`config.mk`:
```
export PLATFORM = ihp-sg13g2
export DESIGN_NAME = key_debounce_conditioner
export DESIGN_NICKNAME = d
export VERILOG_FILES = /design/src/rtl/key_debounce_conditioner.sv
export SDC_FILE = /design/constraint.sdc
export NUM_CORES = 1
export LEC_CHECK = 0
export ABC_CLOCK_PERIOD_IN_PS = 1400
export BUFFER_PORTS_ARGS = -buffer_cell sg13g2_buf_2
export CAP_MARGIN = 10
export CORE_AREA = 25 25 108 132
export CTS_CLUSTER_DIAMETER = 30
export DETAILED_ROUTE_END_ITERATION = 16
export DIE_AREA = 0 0 133 157
export PLACE_DENSITY = 0.82
export SLEW_MARGIN = 20
export SYNTH_ARGS = -nofsm -noshare
export SYNTH_HDL_FRONTEND = slang
export SYNTH_SLANG_ARGS = --single-unit
```
`constraint.sdc`:
```
create_clock -name CLOCK_50 -period 1.4 [get_ports CLOCK_50]
set_clock_uncertainty 0.15 [all_clocks]
set_input_delay 0.28 -clock CLOCK_50 [delete_from_list [all_inputs] [get_ports CLOCK_50]]
set_output_delay 0.28 -clock CLOCK_50 [all_outputs]
set_load 0.1 [all_outputs]
```
`src/rtl/key_debounce_conditioner.sv`:
```
`default_nettype none
// ============================================================================
// Module   : key_debounce_conditioner
// Brief    : Synchronizes, debounces and edge-detects one active-low pushbutton;
//            keeps a wrapping press count and a sticky pending flag with ack.
//            Optional long-press pulse when KEY_DEBOUNCE_LONG_PRESS_EN is defined.
// Revision : 1.0 - initial release
// ============================================================================
module key_debounce_conditioner #(
    parameter int SYNC_STAGES     = 2,
    parameter int DEBOUNCE_CYCLES = 500000,
    parameter int COUNT_W         = 16,
    parameter int LONG_CYCLES     = 50000000
) (
    input  logic               CLOCK_50,
    input  logic               reset,
    input  logic               key_n,
    input  logic               ack,
    output logic               key_n_clean,
    output logic               pressed,
    output logic               press_pulse,
    output logic               release_pulse,
    output logic               pending,
    output logic [COUNT_W-1:0] press_count,
    output logic               long_press
);

    localparam int              c_DB_W    = (DEBOUNCE_CYCLES > 1) ? $clog2(DEBOUNCE_CYCLES) : 1;
    localparam logic [c_DB_W-1:0] c_DB_LAST = c_DB_W'(DEBOUNCE_CYCLES - 1);

    typedef enum logic [1:0] {
        ST_UP        = 2'd0,
        ST_WAIT_DOWN = 2'd1,
        ST_DOWN      = 2'd2,
        ST_WAIT_UP   = 2'd3
    } state_t;

    logic [SYNC_STAGES-1:0] sync_q, sync_d;
    state_t                 state_q, state_d;
    logic [c_DB_W-1:0]      db_cnt_q, db_cnt_d;
    logic                   clean_q, clean_d;
    logic                   pressed_q, pressed_d;
    logic                   press_pulse_q, press_pulse_d;
    logic                   release_pulse_q, release_pulse_d;
    logic                   pending_q, pending_d;
    logic [COUNT_W-1:0]     press_count_q, press_count_d;
    logic                   w_s;

    assign w_s = sync_q[SYNC_STAGES-1];

    always_comb begin
        sync_d          = {sync_q[SYNC_STAGES-2:0], key_n};
        state_d         = state_q;
        db_cnt_d        = db_cnt_q;
        clean_d         = clean_q;
        press_pulse_d   = 1'b0;
        release_pulse_d = 1'b0;
        case (state_q)
            ST_UP: begin
                if (!w_s) begin
                    state_d  = ST_WAIT_DOWN;
                    db_cnt_d = '0;
                end
            end
            ST_WAIT_DOWN: begin
                if (w_s) begin
                    state_d  = ST_UP;
                    db_cnt_d = '0;
                end else if (db_cnt_q == c_DB_LAST) begin
                    state_d       = ST_DOWN;
                    db_cnt_d      = '0;
                    clean_d       = 1'b0;
                    press_pulse_d = 1'b1;
                end else begin
                    db_cnt_d = db_cnt_q + c_DB_W'(1);
                end
            end
            ST_DOWN: begin
                if (w_s) begin
                    state_d  = ST_WAIT_UP;
                    db_cnt_d = '0;
                end
            end
            ST_WAIT_UP: begin
                if (!w_s) begin
                    state_d  = ST_DOWN;
                    db_cnt_d = '0;
                end else if (db_cnt_q == c_DB_LAST) begin
                    state_d         = ST_UP;
                    db_cnt_d        = '0;
                    clean_d         = 1'b1;
                    release_pulse_d = 1'b1;
                end else begin
                    db_cnt_d = db_cnt_q + c_DB_W'(1);
                end
            end
            default: begin
                state_d  = ST_UP;
                db_cnt_d = '0;
            end
        endcase
        pressed_d     = ~clean_d;
        // A press arriving with ack in the same cycle keeps pending set
        pending_d     = press_pulse_d | (pending_q & ~ack);
        press_count_d = press_count_q + COUNT_W'(press_pulse_d);
    end

    always_ff @(posedge CLOCK_50) begin
        if (reset) begin
            sync_q          <= '1;
            state_q         <= ST_UP;
            db_cnt_q        <= '0;
            clean_q         <= 1'b1;
            pressed_q       <= 1'b0;
            press_pulse_q   <= 1'b0;
            release_pulse_q <= 1'b0;
            pending_q       <= 1'b0;
            press_count_q   <= '0;
        end else begin
            sync_q          <= sync_d;
            state_q         <= state_d;
            db_cnt_q        <= db_cnt_d;
            clean_q         <= clean_d;
            pressed_q       <= pressed_d;
            press_pulse_q   <= press_pulse_d;
            release_pulse_q <= release_pulse_d;
            pending_q       <= pending_d;
            press_count_q   <= press_count_d;
        end
    end

    assign key_n_clean   = clean_q;
    assign pressed       = pressed_q;
    assign press_pulse   = press_pulse_q;
    assign release_pulse = release_pulse_q;
    assign pending       = pending_q;
    assign press_count   = press_count_q;

`ifdef KEY_DEBOUNCE_LONG_PRESS_EN
    localparam int                  c_HOLD_W    = (LONG_CYCLES > 1) ? $clog2(LONG_CYCLES) : 1;
    localparam logic [c_HOLD_W-1:0] c_HOLD_LAST = c_HOLD_W'(LONG_CYCLES - 1);

    logic [c_HOLD_W-1:0] hold_q, hold_d;
    logic                long_q, long_d;
    logic                w_in_hold;

    // Saturating at the terminal value is what prevents a repeat pulse
    always_comb begin
        w_in_hold = (state_q == ST_DOWN) || (state_q == ST_WAIT_UP);
        hold_d    = '0;
        long_d    = 1'b0;
        if (w_in_hold) begin
            if (hold_q != c_HOLD_LAST) begin
                hold_d = hold_q + c_HOLD_W'(1);
                long_d = (hold_d == c_HOLD_LAST);
            end else begin
                hold_d = hold_q;
            end
        end
    end

    always_ff @(posedge CLOCK_50) begin
        if (reset) begin
            hold_q <= '0;
            long_q <= 1'b0;
        end else begin
            hold_q <= hold_d;
            long_q <= long_d;
        end
    end

    assign long_press = long_q;
`else
    logic w_unused_long;
    assign w_unused_long = ^LONG_CYCLES;
    assign long_press    = 1'b0;
`endif

endmodule
`default_nettype wire

```
==> impl_metrics.yaml, run 1 <==
run_status:
  status: "complete, no violations"
clock_tree:
  clkLatencyLatePin_ns: 0.24
  cts_made_buffers: 9
  cts-hold-fix-buffers: 0
  cts_htree_levels: 3
  clkSinkCount: 44
  clockBufferDepth: 2
  cts_tree: "built"
  clkTransAtPathRegs_ns: 0.05
  cts-root-buf: "buf_4"
layout:
  nNetsFinal: 358
  layout-drive-gt1-share_pct: 21.2
  antenna_cells: 0
  stdcell_area_um2: 5250
  multi_input_area_um2: 1890
  syn_to_final_growth_pct: 26.0
  num-fill-cells: 428
  fin_cells: 358
  seqCellArea_um2: 2180
  layout_common_cells: "44 x tiehi, 40 x buf_1, 30 x dfrbpq_1"
  final_common_cell: "tiehi"
place:
  place_congestion: 0.494
  place_area_um2: 4870
  preCtsSetupSlack_ns: -0.0367
  place_hpwl_mm: 5.40
  placedCellCount: 331
  portBuffers: 24
global_route:
  grt_pass1_vias: 1879
  grt-ovfl-total: 0
  grtUsageTotal_pct: 4.96
  grt_max_degree: 9
  grt_pass1_wl_mm: 11.5
  antenna_found_initial: 0
timing:
  rsz0062_at_grt: "yes"
  final-max-slew-violation-count: 0
  worstMarginPinSlew_ns: 0.222
  relSlewSlack_pct: 91.1
  hold_viol: 0
  fmax_ghz: 0.724
  finalCritPeriodShare_pct: 98.6
  fin_tns_setup_ns: 0
  whs_ns: 0.0596
  drv_fanout: 0
  setup_viol: 0
  fin_ws_ns: 0.0191
  fin_crit_ns: 1.38
routing:
  wirelength_mm: 7.17
  dr.pass1.iters: 4
  wl_metal2_mm: 4.36
  drc: 0
  drtAntennaViolNets: 0
  first_iter_violations: 137
  wl_per_cell_um: 20.0
  wl_metal4_um: 191
  via_count: 1921
  wl_metal3_mm: 2.61
  vias_per_cell: 5.37
critical_path:
  worstSetupEndpoint: "press_count[14]"
  worstSetupPathType: "reg2reg"
  critPathArrivalTime_ns: 1.34
  cp-startpoint: "press_count[3]"
  timing.rr.start: "press_count[3]"
  r2r_slack_ns: 0.02
  crit_path_max_fanout: 8
  r2r_end: "press_count[14]"
  required_ns: 1.36
  crit_path_start_kind: "flop"
  r2r_cells: 7
  critPathCaptureType: "flop"
synthesis:
  ys_seq_area_share_pct: 51.7
  ys_warn_count: 1
  ys_types: 31
  syn_area_um2: 4170
  syn_area_per_cell_um2: 17.4
  synth_seq_cells: 44
  syn_inst: 239
power:
  vdd_drop_max_v: 0.00540
  leakagePower_nw: 225
  powerDensity_nw_per_um2: 444
flow_run:
  cap_violations: 0
die:
  initial_core_util_pct: 49.5
  io_pins: 26
  die_y_um: 157
  core_area_um2: 8430
  die_w_um: 133
  rows: 27
  taps: 0
  die_area_um2: 20900
hold_path:
  holdCritPathClass: "in2reg"
==> cells in the mapped netlist (all sizes together) <==
cell type	n	share of area, %
a21o	5	1.5
a21oi	19	4.3
a22oi	1	0.26
and2	7	1.5
and3	3	0.91
and4	3	1.0
buf	12	3.2
dfrbpq	44	52
inv	5	0.65
mux2	2	0.87
nand2	14	2.4
nand2b	1	0.22
nand3	13	2.8
nand4	15	3.9
nor2	26	4.5
nor2b	7	1.5
nor3	3	0.65
nor4	5	2.1
o21ai	12	2.6
or2	4	0.87
or3	12	3.7
or4	2	0.70
tiehi	1	0.17
tielo	1	0.17
xnor2	6	2.1
xor2	16	5.6
==> power by group <==
part / internal (mW) / total (mW) / switching [mW]
clock: 0.260 / 0.539 / 0.279
combinational: 0.0223 / 0.0915 / 0.0691
sequential: 1.70 / 1.70 / 0.00319
==> flip-flops by register name (all words and copies together) (netlist names) <==
register,count
state_q,2
pressed,1
key_n_clean,1
press_pulse,1
db_cnt_q,19
press_count,16
pending,1
release_pulse,1
sync_q,2
==> critical path, cell delays in order (launching register included) <==
cell	delay, ns
dfrbpq_2	0.19
and4_1	0.20
nand4_1	0.13
or4_1	0.18
buf_4	0.10
buf_8	0.09
or3_1	0.14
a21oi_2	0.08
==> cell type report <==
cell class              count  share of cell area [%]
clock buffers              11                    2.76
repair buffers             73                    12.6
tie cells                  45                    6.22
multi-input cells         176                    36.0
inverters                   5                   0.518
clock inverters             4                   0.415
flip-flops and latches     44                    41.5
==> logic make-up (layout without fill, tap and decap cells) <==
family | Yosys count | count (layout) | synth area share (%)
compound gates | 37 | 37 | 8.66
xor+xnor | 22 | 22 | 7.66
buf+inv | 17 | 93 | 3.83
flops | 44 | 44 | 51.7
mux | 2 | 2 | 0.870
other cells | 2 | 45 | 0.348
simple gates | 115 | 115 | 26.9
==> routing by layer <==
metal   GRT usage [%]  vias to the layer above  share of wire (%)
Metal1              -                     1053                  -
Metal2           14.4                      834                 61
Metal3           6.43                       32                 36
Metal4              0                        2                2.7
Metal5              0                        -              0.056
==> how the worst min path moves through the flow <==
stage / startpoint / to / slack (ns) / cells past startpoint
after CTS: key_n / sync_q[0] / 0.05 / 2
after global placement: sync_q[0] / sync_q[1] / 0.12 / 1
after floorplan: sync_q[0] / sync_q[1] / 0.12 / 1
after global routing: key_n / sync_q[0] / 0.03 / 2
after detailed placement: sync_q[0] / sync_q[1] / 0.13 / 1
final: key_n / sync_q[0] / 0.06 / 2
==> what timing repair did <==
item	in CTS	in global routing
pin swaps	7	11
endpoints found under the setup margin	8	27
endpoints found under the hold margin	0	0
setup buffers	6	6
resized for setup	9	14
==> metrics by stage <==
step / power (mW) / utilization (%)
2_1_floorplan: 1.78 / -
3_5_place_dp: 1.81 / 57.8
3_3_place_gp: 1.80 / 57.8
5_1_grt: 2.42 / 62.3
4_1_cts: 2.34 / 60.9
6_report: 2.33 / 62.3
No activity file was read; power rests on OpenSTA's default activity.
==> run 2: changes to the inputs <==
--- a/config.mk
+++ b/config.mk
@@ -13,6 +13,8 @@
 export DETAILED_ROUTE_END_ITERATION = 16
 export DIE_AREA = 0 0 133 157
 export PLACE_DENSITY = 0.82
+export RECOVER_POWER = 25
+export SKIP_CTS_REPAIR_TIMING = 1
 export SLEW_MARGIN = 20
 export SYNTH_ARGS = -nofsm -noshare
 export SYNTH_HDL_FRONTEND = slang
==> run 2 against run 1 <==
- the flow now finishes with violations (setup timing)
- global-route usage fell by 0.097 points
- sequential share of layout area increased by 0.086 points
- non-clock buffer count is 2 higher
- sequential cell count unchanged
- via count grew 1.2%
- cell area shrank 0.21%
==> impl_metrics.yaml, run 2 (synthesis results as in run 1) <==
clock_tree:
  clkSinkCount: 44
  clockBufferDepth: 2
  cts_tree: "built"
  cts-root-buf: "buf_4"
  cts_htree_levels: 3
  clkTransAtPathRegs_ns: 0.05
  clkLatencyLatePin_ns: 0.23
  cts_made_buffers: 9
routing:
  drc: 0
  wirelength_mm: 7.07
  via_count: 1944
  dr.pass1.iters: 4
  wl_metal3_mm: 2.64
  wl_metal2_mm: 4.17
  first_iter_violations: 135
  vias_per_cell: 5.40
  drtAntennaViolNets: 0
  wl_per_cell_um: 19.6
  wl_metal4_um: 269
die:
  io_pins: 26
  taps: 0
  rows: 27
  core_area_um2: 8430
  die_area_um2: 20900
  initial_core_util_pct: 49.5
  die_w_um: 133
  die_y_um: 157
global_route:
  antenna_found_initial: 0
  grtUsageTotal_pct: 4.86
  grt-ovfl-total: 0
  grt_max_degree: 9
  grt_pass1_wl_mm: 11.2
  grt_pass1_vias: 1823
critical_path:
  crit_path_start_kind: "flop"
  critPathArrivalTime_ns: 1.41
  crit_path_max_fanout: 8
  worstSetupPathType: "reg2reg"
  critPathCaptureType: "flop"
  required_ns: 1.36
  r2r_slack_ns: -0.05
run_status:
  status: "complete, but fails checks"
  violations: "setup timing"
layout:
  layout-drive-gt1-share_pct: 18.1
  stdcell_area_um2: 5240
  layout_common_cells: "50 x buf_1, 44 x tiehi, 30 x dfrbpq_1"
  regMostFlops: "db_cnt_q"
  syn_to_final_growth_pct: 25.7
  final_common_cell: "buf_1"
  antenna_cells: 0
  largest_reg_flops: 19
  nNetsFinal: 360
power:
  p_int_mw: 1.98
  p_seq_share_pct: 73.0
  comb_power_share_pct: 3.9
  leakagePower_nw: 225
  vdd_drop_max_v: 0.00540
  total_power_mw: 2.33
  p_sw_share_pct: 15.0
  powerDensity_nw_per_um2: 445
  power_switching_uw: 351
  pwr-share-clk_pct: 23.1
timing:
  fin_crit_ns: 1.45
  relSlewSlack_pct: 82.5
  setup_viol: 9
  rsz0062_at_grt: "yes"
  worstMarginPinSlew_ns: 0.439
  fmax_ghz: 0.689
  whs_ns: 0.0605
  hold_viol: 0
  drv_fanout: 0
  fin_ws_ns: -0.0521
  final-max-slew-violation-count: 0
  finalCritPeriodShare_pct: 104
hold_path:
  holdCritPathClass: "in2reg"
flow_run:
  cap_violations: 0
place:
  place_hpwl_mm: 5.40
  portBuffers: 24
  place_area_um2: 4870
  place_congestion: 0.494
[run 2: path summary, 6_finish.rpt]
kind	startpoint	cells past startpoint	end
setup / recovery	press_count[0]	7	press_count[12]
hold / removal	key_n	2	sync_q[0]
setup reg to reg	press_count[0]	7	press_count[12]
hold reg to reg	sync_q[0]	1	sync_q[1]
[run 2: cell type report]
type	instances	area, um2
fillers	430	3180
flip-flops and latches	44	2180
multi-input cells	176	1880
repair buffers	75	662
tie cells	45	327
clock buffers	11	145
inverters	5	27.2
clock inverters	4	21.8
[run 2: stage by stage]
step | setup TNS, ns | worst slack, ns | util (%) | cells
CTS | -0.208 | -0.0530 | 59.8 | 346
detailed placement | -0.0798 | -0.0367 | 57.8 | 331
finish | -0.252 | -0.0521 | 62.2 | 360
global placement | -0.00403 | -0.00403 | 57.8 | 331
global route | -0.869 | -0.103 | 62.2 | 360
floorplan | -0.528 | -0.0627 | - | 282
[run 2: power by group through the flow]
stage	Combinational [mW]	Clock, mW	Sequential [mW]
floorplan	0.0442	0	1.74
global placement	0.0805	0	1.72
detailed placement	0.0813	0	1.72
CTS	0.0815	0.553	1.70
global route	0.0988	0.615	1.70
finish	0.0905	0.539	1.70
[run 2: metal layers]
layer   GRT usage (%)  part of all wire [%]
Metal3           6.32                    37
Metal2           14.1                    59
Metal5              0                     0
Metal4              0                   3.8
[run 2: critical path: stages, from the launching register on]
cell      delay (ns)
dfrbpq_2        0.20
and4_1          0.20
nand4_1         0.13
or4_1           0.23
buf_4           0.10
buf_8           0.09
or3_1           0.14
a21oi_1         0.08
==> run 3: changes to the inputs <==
==> constraint.sdc (replaced) <==
create_clock -name CLOCK_50 -period 1.4 [get_ports CLOCK_50]
set_clock_uncertainty 0.15 [all_clocks]
set_input_delay 0.28 -clock CLOCK_50 [delete_from_list [all_inputs] [get_ports CLOCK_50]]
set_output_delay 0.28 -clock CLOCK_50 [all_outputs]
set_load 0.01 [all_outputs]
==> run 3 against run 2 <==
- via count rose by 3.0%
- power fell by 0.24%
- global-route usage rose by 0.20 points
- die area did not move
- fmax fell by 3.6%
- the run still ends with setup timing unresolved
- final cell count rose by 1.4%
- first-iteration DRC count rose by 5.2%
- routed wire length rose by 11%
- highest routed layer is now Metal5
- combinational power fell by 26%
- utilization fell by 0.52 points
- critical path depth did not move
- register-to-register slack got worse by 0.05 ns
==> impl_metrics.yaml, run 3 (synthesis results as in run 1) <==
global_route:
  antenna_found_initial: 0
  grt_pass1_vias: 1923
  grtUsageTotal_pct: 5.06
  grt_pass1_wl_mm: 11.9
  grt_max_degree: 9
  grt-ovfl-total: 0
power:
  powerDensity_nw_per_um2: 448
  power_switching_uw: 341
  comb_power_share_pct: 2.9
  leakagePower_nw: 227
  p_sw_share_pct: 14.6
  vdd_drop_max_v: 0.00510
  p_int_mw: 1.99
  pwr-share-clk_pct: 24.0
  p_seq_share_pct: 73.1
run_status:
  violations: "setup timing"
  status: "complete, but fails checks"
routing:
  wl_per_cell_um: 21.4
  drc: 0
  first_iter_violations: 142
  vias_per_cell: 5.48
  drtAntennaViolNets: 0
  dr.pass1.iters: 4
  via_count: 2002
  wirelength_mm: 7.82
die:
  die_y_um: 157
  die_area_um2: 20900
  rows: 27
  taps: 0
  die_w_um: 133
  initial_core_util_pct: 49.5
  io_pins: 26
  core_area_um2: 8430
place:
  preCtsSetupSlack_ns: -0.0672
  place_area_um2: 4890
  place_hpwl_mm: 5.84
  portBuffers: 24
  place_congestion: 0.493
  placedCellCount: 336
critical_path:
  crit_path_start_kind: "flop"
  required_ns: 1.37
  crit_slowest_cell: "nand4_1"
  r2r_slack_ns: -0.11
  critPathCaptureType: "flop"
  crit_path_max_fanout: 4
  cp.buffers_inverters: 2
  critPathArrivalTime_ns: 1.48
  crit_family: "simple AND/OR/NAND/NOR gates"
  cp_cell_sequence: "nor4_2 -> nand4_1 -> buf_2 -> buf_2 -> nor4_2 -> mux2_1 -> a21o_1"
  worstSetupPathType: "reg2reg"
  critPathMaxStageDelay_ns: 0.22
clock_tree:
  clkSinkCount: 44
  cts_htree_levels: 3
  clkTransAtPathRegs_ns: 0.05
  cts_made_buffers: 9
  cts_tree: "built"
  clkLatencyLatePin_ns: 0.23
  cts-root-buf: "buf_4"
  clockBufferDepth: 2
timing:
  worstMarginPinSlew_ns: 0.203
  hold_viol: 0
  fmax_ghz: 0.664
  whs_ns: 0.0660
  relSlewSlack_pct: 91.9
  fin_tns_setup_ns: -0.879
  fin_ws_ns: -0.106
  setup_viol: 16
  drv_fanout: 0
  finalCritPeriodShare_pct: 108
  fin_crit_ns: 1.51
  rsz0062_at_grt: "yes"
  final-max-slew-violation-count: 0
layout:
  antenna_cells: 0
  syn_to_final_growth_pct: 24.7
  layout_common_cells: "55 x buf_1, 44 x tiehi, 40 x dfrbpq_1"
  largest_reg_flops: 19
  fin_cells: 365
  nNetsFinal: 364
  layout-drive-gt1-share_pct: 14.2
  stdcell_area_um2: 5200
  final_common_cell: "buf_1"
  regMostFlops: "db_cnt_q"
flow_run:
  cap_violations: 0
hold_path:
  holdCritPathClass: "in2reg"
-- run 3: cell count changes in the layout (fill, tap and decap cells not counted), sizes merged --
cell	change
buf	+5
-- run 3: power groups by stage --
| stage | combinational, mW | sequential (mW) | clock, mW |
|---|---|---|---|
| after CTS | 0.0601 | 1.70 | 0.576 |
| after global routing | 0.0766 | 1.70 | 0.632 |
| final | 0.0673 | 1.70 | 0.559 |
| after detailed placement | 0.0598 | 1.72 | 0 |
| after global placement | 0.0592 | 1.72 | 0 |
| after floorplan | 0.0395 | 1.72 | 0 |
-- run 3: worst paths after layout --
check | start | endpoint | cells after the start
worst max-delay path | db_cnt_q[5] | key_n_clean | 7
worst min-delay path | key_n | sync_q[0] | 2
worst max register to register | db_cnt_q[5] | key_n_clean | 7
worst min register to register | sync_q[0] | sync_q[1] | 1
-- run 3: metal layers --
layer   routed length, um  part of all wire (%)  global-route usage (%)
Metal5                 22                  0.28                       0
Metal4                397                   5.1                  0.0449
Metal3               2700                    35                    6.19
Metal2               4700                    60                    15.2
-- run 3: per-stage QoR --
stage / util, % / power [mW]
after floorplan: - / 1.76
after global placement: 58.0 / 1.78
after detailed placement: 58.0 / 1.78
after CTS: 60.1 / 2.34
after global routing: 61.7 / 2.41
final: 61.7 / 2.33
-- run 3: final cells by class --
| type | count | area (um2) |
|---|---|---|
| clock inverters | 4 | 21.8 |
| flip-flops and latches | 44 | 2160 |
| multi-input cells | 176 | 1870 |
| fillers | 430 | 3230 |
| inverters | 5 | 27.2 |
| clock buffers | 12 | 152 |
| repair buffers | 79 | 642 |
| tie cells | 45 | 327 |
